### src/rtl/viterbi_dec_k3.sv
// rtl/viterbi_dec_k3.sv - hard-decision K=3 rate-1/2 Viterbi decoder with register-exchange survivors
module viterbi_dec_k3 #(
    parameter int TB_DEPTH = 16,
    parameter int PM_W     = 8
) (
    input  logic       clk,
    input  logic       rst,
    input  logic       enable_decoder_i,
    input  logic [1:0] decoder_i,
    output logic       decoder_o,
    output logic       valid_o
);
    localparam int CNT_W = $clog2(TB_DEPTH + 1);
    localparam logic [CNT_W-1:0] CNT_FULL = CNT_W'(TB_DEPTH);
    localparam logic [PM_W:0]    PM_HALF  = {2'b01, {(PM_W-1){1'b0}}};
    localparam logic [PM_W:0]    PM_MAX   = {1'b0, {PM_W{1'b1}}};
    localparam logic [PM_W-1:0]  PM_INIT  = {3'b000, 1'b1, {(PM_W-4){1'b0}}};

    logic [PM_W-1:0]     pm      [4];
    logic [TB_DEPTH-1:0] sr      [4];
    logic [CNT_W-1:0]    cnt;
    logic                en_d1;
    logic [PM_W-1:0]     pm_next [4];
    logic [TB_DEPTH-1:0] sr_next [4];
    logic [PM_W:0]       acs_m   [4];
    logic [1:0]          best;
    logic                out_valid;

    // Hamming distance between the received pair and the symbol emitted from state p on input u
    function automatic logic [PM_W:0] branch_metric(input logic [1:0] p, input logic u,
                                                    input logic [1:0] rx);
        logic c0;
        logic c1;
        c0 = u ^ p[1] ^ p[0];
        c1 = u ^ p[0];
        return {{PM_W{1'b0}}, c0 ^ rx[1]} + {{PM_W{1'b0}}, c1 ^ rx[0]};
    endfunction

    // Add-compare-select into each next state {b, x}; ties keep the even predecessor, then a shared rebase
    always_comb begin
        logic [1:0]    ns_v;
        logic [1:0]    p0;
        logic [1:0]    p1;
        logic [PM_W:0] cand0;
        logic [PM_W:0] cand1;
        logic [PM_W:0] adj;
        logic          all_high;
        ns_v     = '0;
        p0       = '0;
        p1       = '0;
        cand0    = '0;
        cand1    = '0;
        adj      = '0;
        all_high = 1'b1;
        for (int ns = 0; ns < 4; ns++) begin
            acs_m[ns]   = '0;
            sr_next[ns] = '0;
            pm_next[ns] = '0;
        end
        for (int ns = 0; ns < 4; ns++) begin
            ns_v  = 2'(ns);
            p0    = {ns_v[0], 1'b0};
            p1    = {ns_v[0], 1'b1};
            cand0 = {1'b0, pm[p0]} + branch_metric(p0, ns_v[1], decoder_i);
            cand1 = {1'b0, pm[p1]} + branch_metric(p1, ns_v[1], decoder_i);
            if (cand1 < cand0) begin
                acs_m[ns]   = cand1;
                sr_next[ns] = {sr[p1][TB_DEPTH-2:0], ns_v[1]};
            end else begin
                acs_m[ns]   = cand0;
                sr_next[ns] = {sr[p0][TB_DEPTH-2:0], ns_v[1]};
            end
            if (acs_m[ns] < PM_HALF) begin
                all_high = 1'b0;
            end
        end
        for (int ns = 0; ns < 4; ns++) begin
            adj         = all_high ? (acs_m[ns] - PM_HALF) : acs_m[ns];
            pm_next[ns] = (adj > PM_MAX) ? {PM_W{1'b1}} : adj[PM_W-1:0];
        end
    end

    // Best state from registered metrics; the lowest index wins a tie
    always_comb begin
        best = 2'd0;
        for (int s = 1; s < 4; s++) begin
            if (pm[s] < pm[best]) begin
                best = 2'(s);
            end
        end
    end

    assign out_valid = en_d1 && (cnt == CNT_FULL);

    // Trellis state advances only on accepted symbols; the output stage registers every cycle
    always_ff @(posedge clk) begin
        if (rst) begin
            for (int s = 0; s < 4; s++) begin
                pm[s] <= (s == 0) ? '0 : PM_INIT;
                sr[s] <= '0;
            end
            cnt       <= '0;
            en_d1     <= 1'b0;
            decoder_o <= 1'b0;
            valid_o   <= 1'b0;
        end else begin
            en_d1     <= enable_decoder_i;
            valid_o   <= out_valid;
            decoder_o <= out_valid & sr[best][TB_DEPTH-1];
            if (enable_decoder_i) begin
                for (int s = 0; s < 4; s++) begin
                    pm[s] <= pm_next[s];
                    sr[s] <= sr_next[s];
                end
                if (cnt != CNT_FULL) begin
                    cnt <= cnt + CNT_W'(1);
                end
            end
        end
    end
endmodule

### config.mk
export PLATFORM = ihp-sg13g2
export DESIGN_NAME = viterbi_dec_k3
export DESIGN_NICKNAME = d
export VERILOG_FILES = /design/src/rtl/viterbi_dec_k3.sv
export SDC_FILE = /design/constraint.sdc
export NUM_CORES = 1
export LEC_CHECK = 0
export ABC_AREA = 1
export BUFFER_PORTS_ARGS = -buffer_cell sg13g2_buf_2
export CAP_MARGIN = 10
export CORE_ASPECT_RATIO = 1.25
export CORE_UTILIZATION = 60
export DETAILED_ROUTE_END_ITERATION = 7
export GPL_ROUTABILITY_DRIVEN = 0
export PLACE_DENSITY = 0.87
export SYNTH_ARGS = -nofsm -noshare
export SYNTH_HDL_FRONTEND = slang
export SYNTH_SLANG_ARGS = --single-unit
### constraint.sdc
create_clock -name clk -period 3.3 [get_ports clk]
set_input_delay 0.495 -clock clk [delete_from_list [all_inputs] [get_ports clk]]
set_output_delay 0.495 -clock clk [all_outputs]
set_load 0.02 [all_outputs]
# Word-level counts from Yosys, hierarchy flattened

Memory sizes are Yosys's and may differ from the RTL's.
Index checks and enable logic that the tools add are counted.

Bits in registers: 8
RAM bits: 96
Bits of input ports: 5
Output and inout port bits: 2
Logic and storage cells: 89
Memories: 2

Memory list:

| name | depth | bits a word | rd ports | clocked after Yosys merged registers in | write ports | RTL line | text |
|---|---|---|---|---|---|---|---|
| sr   | 4     | 16          | 5        | 0                                       | 4           | 20       | `logic [TB_DEPTH-1:0] sr [4];` |
| pm   | 4     | 8           | 6        | 0                                       | 4           | 19       | `logic [PM_W-1:0] pm [4];` |

Add/subtract/negate cells: 17
$lt $le $gt $ge: 15
Eq/ne operators: 2
Muxes and demuxes: 36
Bitwise gates (word level): 11
Reduce and logical (&&, ||, !) cells: 2

Operator list:

| operator                                                                        | number |
|---|---|
| 16-bit 2-to-1 mux                                                               | 8 |
| 9-bit 2-to-1 mux                                                                | 8 |
| 8-bit 2-to-1 mux                                                                | 8 |
| 8-bit by 2-bit adder with 9-bit output                                          | 4 |
| 8-bit by 9-bit adder with 9-bit output                                          | 4 |
| 9-bit by 8-bit greater-than comparator with 1-bit output, second input constant | 4 |
| 9-bit by 8-bit < comparator with 1-bit output, second input constant            | 4 |
| 9-bit < comparator                                                              | 4 |
| 9-bit by 8-bit subtractor with 9-bit output, second input constant              | 4 |
| 8-bit < comparator                                                              | 3 |
| 1-bit 2-to-1 mux                                                                | 10 |
| 1-bit by 1-bit adder with 2-bit output                                          | 4 |
| 1-bit OR                                                                        | 8 |
| 5-bit by 1-bit adder with 5-bit output, second input constant                   | 1 |
| 5-bit equality test, second input constant                                      | 1 |
| 5-bit inequality test, second input constant                                    | 1 |
| 2-bit 2-to-1 mux                                                                | 2 |
| 1-bit inverter                                                                  | 2 |
| 2-bit AND reduction                                                             | 1 |
| 1-bit bitwise AND                                                               | 1 |
| 1-bit logical AND                                                               | 1 |

# Depth between registers and ports, before layout

Gate-level depths: netlist (run 1).

Word-level depth: 14
Gate-level depth with buffers: 37

# Least setup slack after synthesis (run 1)

OpenSTA, ideal clock, no wires.

Path kind: input-to-reg
Start point: input decoder_i[1]
End point: memory pm[0][6]
Setup time: 0.124 ns
Arrival: 2.445 ns
Required time: 3.176 ns
Path slack: 0.731 ns
Stages on the path: 31
Buffers on the path: 3
Path through: nand2_2 -> nor2b_2 -> buf_4 -> nor2_2 -> inv_2 -> nor2_2 -> inv_2 -> o21ai_1 -> nand2_2 -> nor2_2 -> nand2_2 -> nor2_2 -> inv_1 -> nor2_2 -> inv_2 -> nor2_2 -> inv_2 -> nor2_2 -> inv_2 -> nand2b_2 -> nand3_1 -> nand2_2 -> buf_8 -> nor2_1 -> a21oi_2 -> nor2_2 -> nor2b_2 -> nor2_2 -> buf_8 -> o21ai_1 -> o21ai_1

RTL lines:

| what            | RTL line | text |
|---|---|---|
| start, declared | 9        | `input logic [1:0] decoder_i,` |
| end, declared   | 19       |  |

==> results of run 1 <==
==> kinds of logic after synthesis <==
kind of cell           count (synthesis)  synth area share, %
multiplexers                           2                0.290
other                                  1               0.0579
AND/OR/NAND/NOR                      274                 18.3
flip-flops                           100                 39.1
AO/OA/AOI/OAI                        322                 24.0
buffers and inverters                204                 11.4
XOR/XNOR                              59                 6.84
==> power by group through the flow <==
stage | registers (mW) | clock network (mW) | logic [mW]
after detailed placement | 2.33 | 0 | 2.66
final | 2.32 | 1.10 | 2.72
after CTS | 2.32 | 1.12 | 2.69
after global placement | 2.32 | 0 | 2.60
after global routing | 2.35 | 1.16 | 3.06
after floorplan | 2.27 | 0 | 2.28
==> state kept, by name (all words and copies together) (netlist names) <==
name and cells:
decoder_o 1, en_d1 1, sr 60, pm 32, valid_o 1, cnt 5
==> metrics by stage <==
step / area (um^2) / instances / setup WS (ps)
2_1_floorplan: 13200 / 1061 / 731
3_3_place_gp: 13100 / 1073 / 268
3_5_place_dp: 13100 / 1073 / 167
4_1_cts: 13900 / 1102 / 413
5_1_grt: 13900 / 1102 / 113
6_report: 13900 / 1102 / 422
==> cell usage in the layout, fill, tap and decap left out <==
cell type and instances:
buf_8 1, or2_1 2, nor3_1 11, nor2b_1 5, buf_1 57, nor2_1 67
xor2_1 2, nand4_1 3, a21oi_1 88, inv_2 9, mux2_1 2, nand2_1 101
nor2_2 21, nand3_1 22, dfrbpq_1 100, buf_2 6, inv_1 156, nor3_2 1
a21oi_2 1, o21ai_1 203, xnor2_1 57, nand2b_1 12, tiehi 100, nand2b_2 3
a221oi_1 4, a22oi_1 22, nand3b_1 1, nor2b_2 2, a21o_1 4, buf_16 16
and2_1 4, nand2_2 19
==> critical path, delay by kind of cell (launching register included) <==
| kind | cells | cell delay (ps) |
|---|---|---|
| buffers and inverters | 4 | 530 |
| AOI/OAI and AO/OA | 5 | 550 |
| and+or+nand+nor | 23 | 1420 |
| DFF | 1 | 240 |
==> cell type report <==
cell class	count	area (um^2)
Clock buffer	17	749
Clock inverter	12	65.3
Fill cell	1033	6480
Inverter	153	849
Multi-Input combinational cell	657	6190
Sequential cell	100	4900
Tie cell	100	726
Timing Repair Buffer	63	468
==> worst max-delay path by stage <==
stage,startpoint,endpoint,slack [ps],cells past startpoint
5_1_grt,pm[1][2],decoder_o,110,32
3_5_place_dp,decoder_i[0],pm[0][6],170,24
4_1_cts,pm[1][1],decoder_o,410,32
2_1_floorplan,decoder_i[1],pm[0][6],730,31
3_3_place_gp,decoder_i[0],pm[0][2],270,24
6_report,pm[1][1],decoder_o,420,32
==> layer usage <==
metal	track usage, %	vias up
Metal1	-	3378
Metal4	0.386	2
Metal2	25.7	2861
Metal5	0	-
Metal3	12.2	224
==> reports/metrics.yaml, run 1 <==
critical_path:
  crit_slowest_cell: "dfrbpq_1"
  cp_slowest_stage_delay_ps: 240
  startpoint_type: "flip-flop"
  r2r_slack_ps: 420
  path_common_cell: "nand2_1"
  r2r_start: "pm[1][1]"
  cp.required_ps: 3470
  arrival_ps: 3050
  worstPathMaxFanout: 8
  worstSetupPathType: "flip-flop to flip-flop"
  end_kind: "flip-flop"
  r2r-end: "decoder_o"
  rr_worst_depth: 32
route:
  num_vias: 6465
  wl_mm: 21.4
  drt_iter0_drc: 488
  first_pass_iters: 4
  vias_per_cell: 5.87
  wl_metal4_mm: 1.39
  wl_metal2_mm: 12.2
  post_drt_wl_per_cell_um: 19.4
  antenna_left: 0
  drcViolationCount: 0
  dr_wl_metal3_mm: 7.83
  maxUsedRoutingLayer: "Metal5"
status:
  violations: "max-fanout violations"
  status: "finished, violations left"
die:
  core_mm2: 0.0204
  fp.dieH_um: 197
  tap_cells: 0
  dieArea_mm2: 0.0323
  die_w_um: 164
  io-pin-count: 7
  num_rows: 42
  initial_utilization_pct: 61.3
global_routing:
  grt_pass1_vias: 6078
  globalRouteTotalUtil_pct: 9.24
  grt_overflow: 0
  grt_max_degree: 17
  grt_pass1_wl_mm: 35.4
  antenna_found_initial: 0
pwr:
  p_sw_share_pct: 38.4
  internal_power_mw: 3.78
  power_frac_comb_pct: 44.3
  power-per-cell-area_mw_per_mm2: 440
  seqPwrFrac_pct: 37.8
  power_leakage_nw: 472
  p_total_mw: 6.14
  p_switching_mw: 2.35
  clkPwrFrac_pct: 17.9
  worst_ir_drop_vdd_mv: 10.2
finish:
  fin_nets: 1097
  drive_gt1_share_pct: 7.17
  diodes: 0
  final_util_pct: 68.3
  area_delta_synth_final_pct: 11.3
clock_tree:
  ctsHoldBuffers: 0
  cts_tree: "done"
  numCtsBuffers: 17
  clock_path_buffers: 2
  ctsHtreeMaxLevel: 4
  clk_transition_reported_paths_ps: 30
  cts-root-buf: "buf_8"
  cts_sinks: 100
  cts_resized: 0
  insertion_delay_ps: 300
  postCtsSetupRepairBufs: 0
timing:
  fin_tns_setup_ps: 0
  rsz0062_at_grt: "false"
  setup_violations: 0
  period_share_pct: 87.2
  worst_slew_pin_slew_ps: 388
  skew_ps: 8.70
  drv_fanout: 1
  max_slew_margin_pct: 84.5
  whs_ps: 275
  fin_crit_ps: 2880
  hold_violations: 0
  fmaxAchievable_mhz: 348
  slew_viol_final: 0
flow_run:
  cap_violations: 0
hold_path:
  min_from: "en_d1"
  min_path_cells: 2
  min_to: "valid_o"
  hp-class: "flip-flop to flip-flop"
logic_synthesis:
  yosysTopAreaCell: "dfrbpq_1"
  yosysMostFrequentCell: "o21ai_1"
  ys.flop_type: "dfrbpq_1"
  synth_top_area_share_pct: 39.1
  synthTopCellsByArea: "dfrbpq_1 39%, o21ai_1 15%, xnor2_1 6.6%, a21oi_1 6.4%, inv_1 6.3%"
  synthesis.area_mm2: 0.0125
  synth_cells: 962
  syn_area_per_cell_um2: 13.0
  synth_seq_cells: 100
  ys_warn_count: 1
  yosys-top-cells-count: "203 x o21ai_1, 144 x inv_1, 101 x nand2_1"
  yosysUniqueCellTypes: 33
  synth-seq-area-share_pct: 39.1
placed_design:
  dp_hpwl_mm: 16.4
  numPortBuffers: 6
(Power assumes the default switching activity.)
==> run 2: changes to the inputs <==
clock period = 2.9 ns   (was 3.3 ns; I/O delays follow)
==> reports/metrics.yaml, run 2 (synthesis results as in run 1) <==
status:
  status: "finished, violations left"
  violations: "max-fanout violations"
route:
  post_drt_wl_per_cell_um: 19.6
  vias_per_cell: 5.89
  antenna_left: 0
  drt_iter0_drc: 454
  num_vias: 6643
  first_pass_iters: 4
  wl_mm: 22.1
  drcViolationCount: 0
timing:
  whs_ps: 301
  rsz0062_at_grt: "true"
  skew_ps: 16.2
  worst_slew_pin_slew_ps: 406
  setup_violations: 0
  max_slew_margin_pct: 83.8
  slew_viol_final: 0
  fmaxAchievable_mhz: 376
  fin_crit_ps: 2660
  period_share_pct: 91.6
  drv_fanout: 1
  hold_violations: 0
  worst_slack_ps: 244
finish:
  fin_cells: 1128
  diodes: 0
  drive_gt1_share_pct: 8.24
  layout_common_cells: "203 x o21ai_1, 156 x inv_1, 100 x nand2_1, 100 x tiehi, 97 x dfrbpq_1"
  regMostFlops: "sr"
  fill_cells: 1026
  final_common_cell: "o21ai_1"
  largest_reg_flops: 60
  regArea_mm2: 0.00490
  area_delta_synth_final_pct: 13.4
  fin_nets: 1123
  top_regs: "sr: 60 flops, pm: 32 flops, cnt: 5 flops"
  multi_input_area_mm2: 0.00620
die:
  core_mm2: 0.0204
  dieArea_mm2: 0.0323
  tap_cells: 0
  fp.dieH_um: 197
  initial_utilization_pct: 61.3
  io-pin-count: 7
  num_rows: 42
  die_w_um: 164
clock_tree:
  cts_tree: "done"
  numCtsBuffers: 17
  clk_transition_reported_paths_ps: 30
  cts-root-buf: "buf_8"
  cts_sinks: 100
  ctsHtreeMaxLevel: 4
  clock_path_buffers: 2
  insertion_delay_ps: 310
pwr:
  worst_ir_drop_vdd_mv: 17.2
  power-per-cell-area_mw_per_mm2: 509
  power_leakage_nw: 460
placed_design:
  dp_slack_ps: -36.0
  dpl.cell_count: 1083
  dp_hpwl_mm: 16.7
  numPortBuffers: 6
global_routing:
  grt_overflow: 0
  globalRouteTotalUtil_pct: 9.30
  grt_max_degree: 17
  grt_pass1_vias: 5955
  antenna_found_initial: 0
  grt_pass1_wl_mm: 35.3
critical_path:
  path_common_cell: "nand2_1"
  startpoint_type: "flip-flop"
  arrival_ps: 2820
  endpoint: "decoder_o"
  cp_slowest_stage_delay_ps: 220
  r2r_slack_ps: 240
  r2r_start: "pm[1][2]"
  crit_slowest_cell: "dfrbpq_2"
  crit_start: "pm[1][2]"
  worstPathMaxFanout: 8
  cp.required_ps: 3060
  r2r-end: "decoder_o"
  worstSetupPathType: "flip-flop to flip-flop"
  end_kind: "flip-flop"
  rr_worst_depth: 34
flow_run:
  cap_violations: 0
hold_path:
  hp-class: "flip-flop to flip-flop"
## run 2: worst min-delay path by stage
stage	startpoint	to	cells after the start
5_1_grt	sr[1][15]	sr[1][15]	2
4_1_cts	sr[0][15]	sr[0][15]	2
3_5_place_dp	sr[0][15]	sr[0][15]	2
2_1_floorplan	en_d1	valid_o	2
3_3_place_gp	sr[0][15]	sr[0][15]	2
6_report	sr[3][15]	sr[3][15]	2
## run 2: where the power goes
group | total (mW) | switching, mW | internal, mW
clock | 1.26 | 0.422 | 0.838
sequential | 2.63 | 0.180 | 2.45
combinational | 3.33 | 2.17 | 1.17
total | 7.23 | 2.77 | 4.46
## run 2: timing repair
| item | in CTS | in global routing |
|---|---|---|
| hold buffers | 0 | 0 |
| gates resized for setup | 0 | 13 |
| setup buffers | 0 | 16 |
| endpoints found under the setup margin | 0 | 16 |
| hold endpoints to repair | 0 | 0 |
## run 2: worst max-delay path, delay by kind of cell (launching register included)
| kind | cells | cell delay [ps] |
|---|---|---|
| simple gates | 27 | 1610 |
| compound gates | 3 | 340 |
| flops | 1 | 220 |
| buf+inv | 4 | 360 |
## run 2: metal layers
| layer | up-vias | routed length (um) | global-route usage, % |
|---|---|---|---|
| Metal1 | 3435 | - | - |
| Metal5 | - | 0 | 0 |
| Metal4 | 0 | 1640 | 0.248 |
| Metal2 | 2923 | 12400 | 26.4 |
| Metal3 | 285 | 8010 | 12.0 |
## run 2: cell type report
cell class	count	share of cell area, %
Clock buffer	17	5.27
Clock inverter	12	0.460
Inverter	153	6.00
Multi-Input combinational cell	657	43.6
Sequential cell	100	34.5
Tie cell	100	5.11
Timing Repair Buffer	89	5.03
## run 2: stage by stage
stage | util (%) | TNS (ps) | total power, mW | area [um^2]
global placement | 64.8 | 0 | 5.62 | 13200
finish | 69.6 | 0 | 7.23 | 14200
CTS | 68.8 | 0 | 7.01 | 14000
global route | 69.6 | -87.8 | 7.74 | 14200
detailed placement | 64.8 | -95.8 | 5.71 | 13200
floorplan | - | 0 | 5.17 | 13200
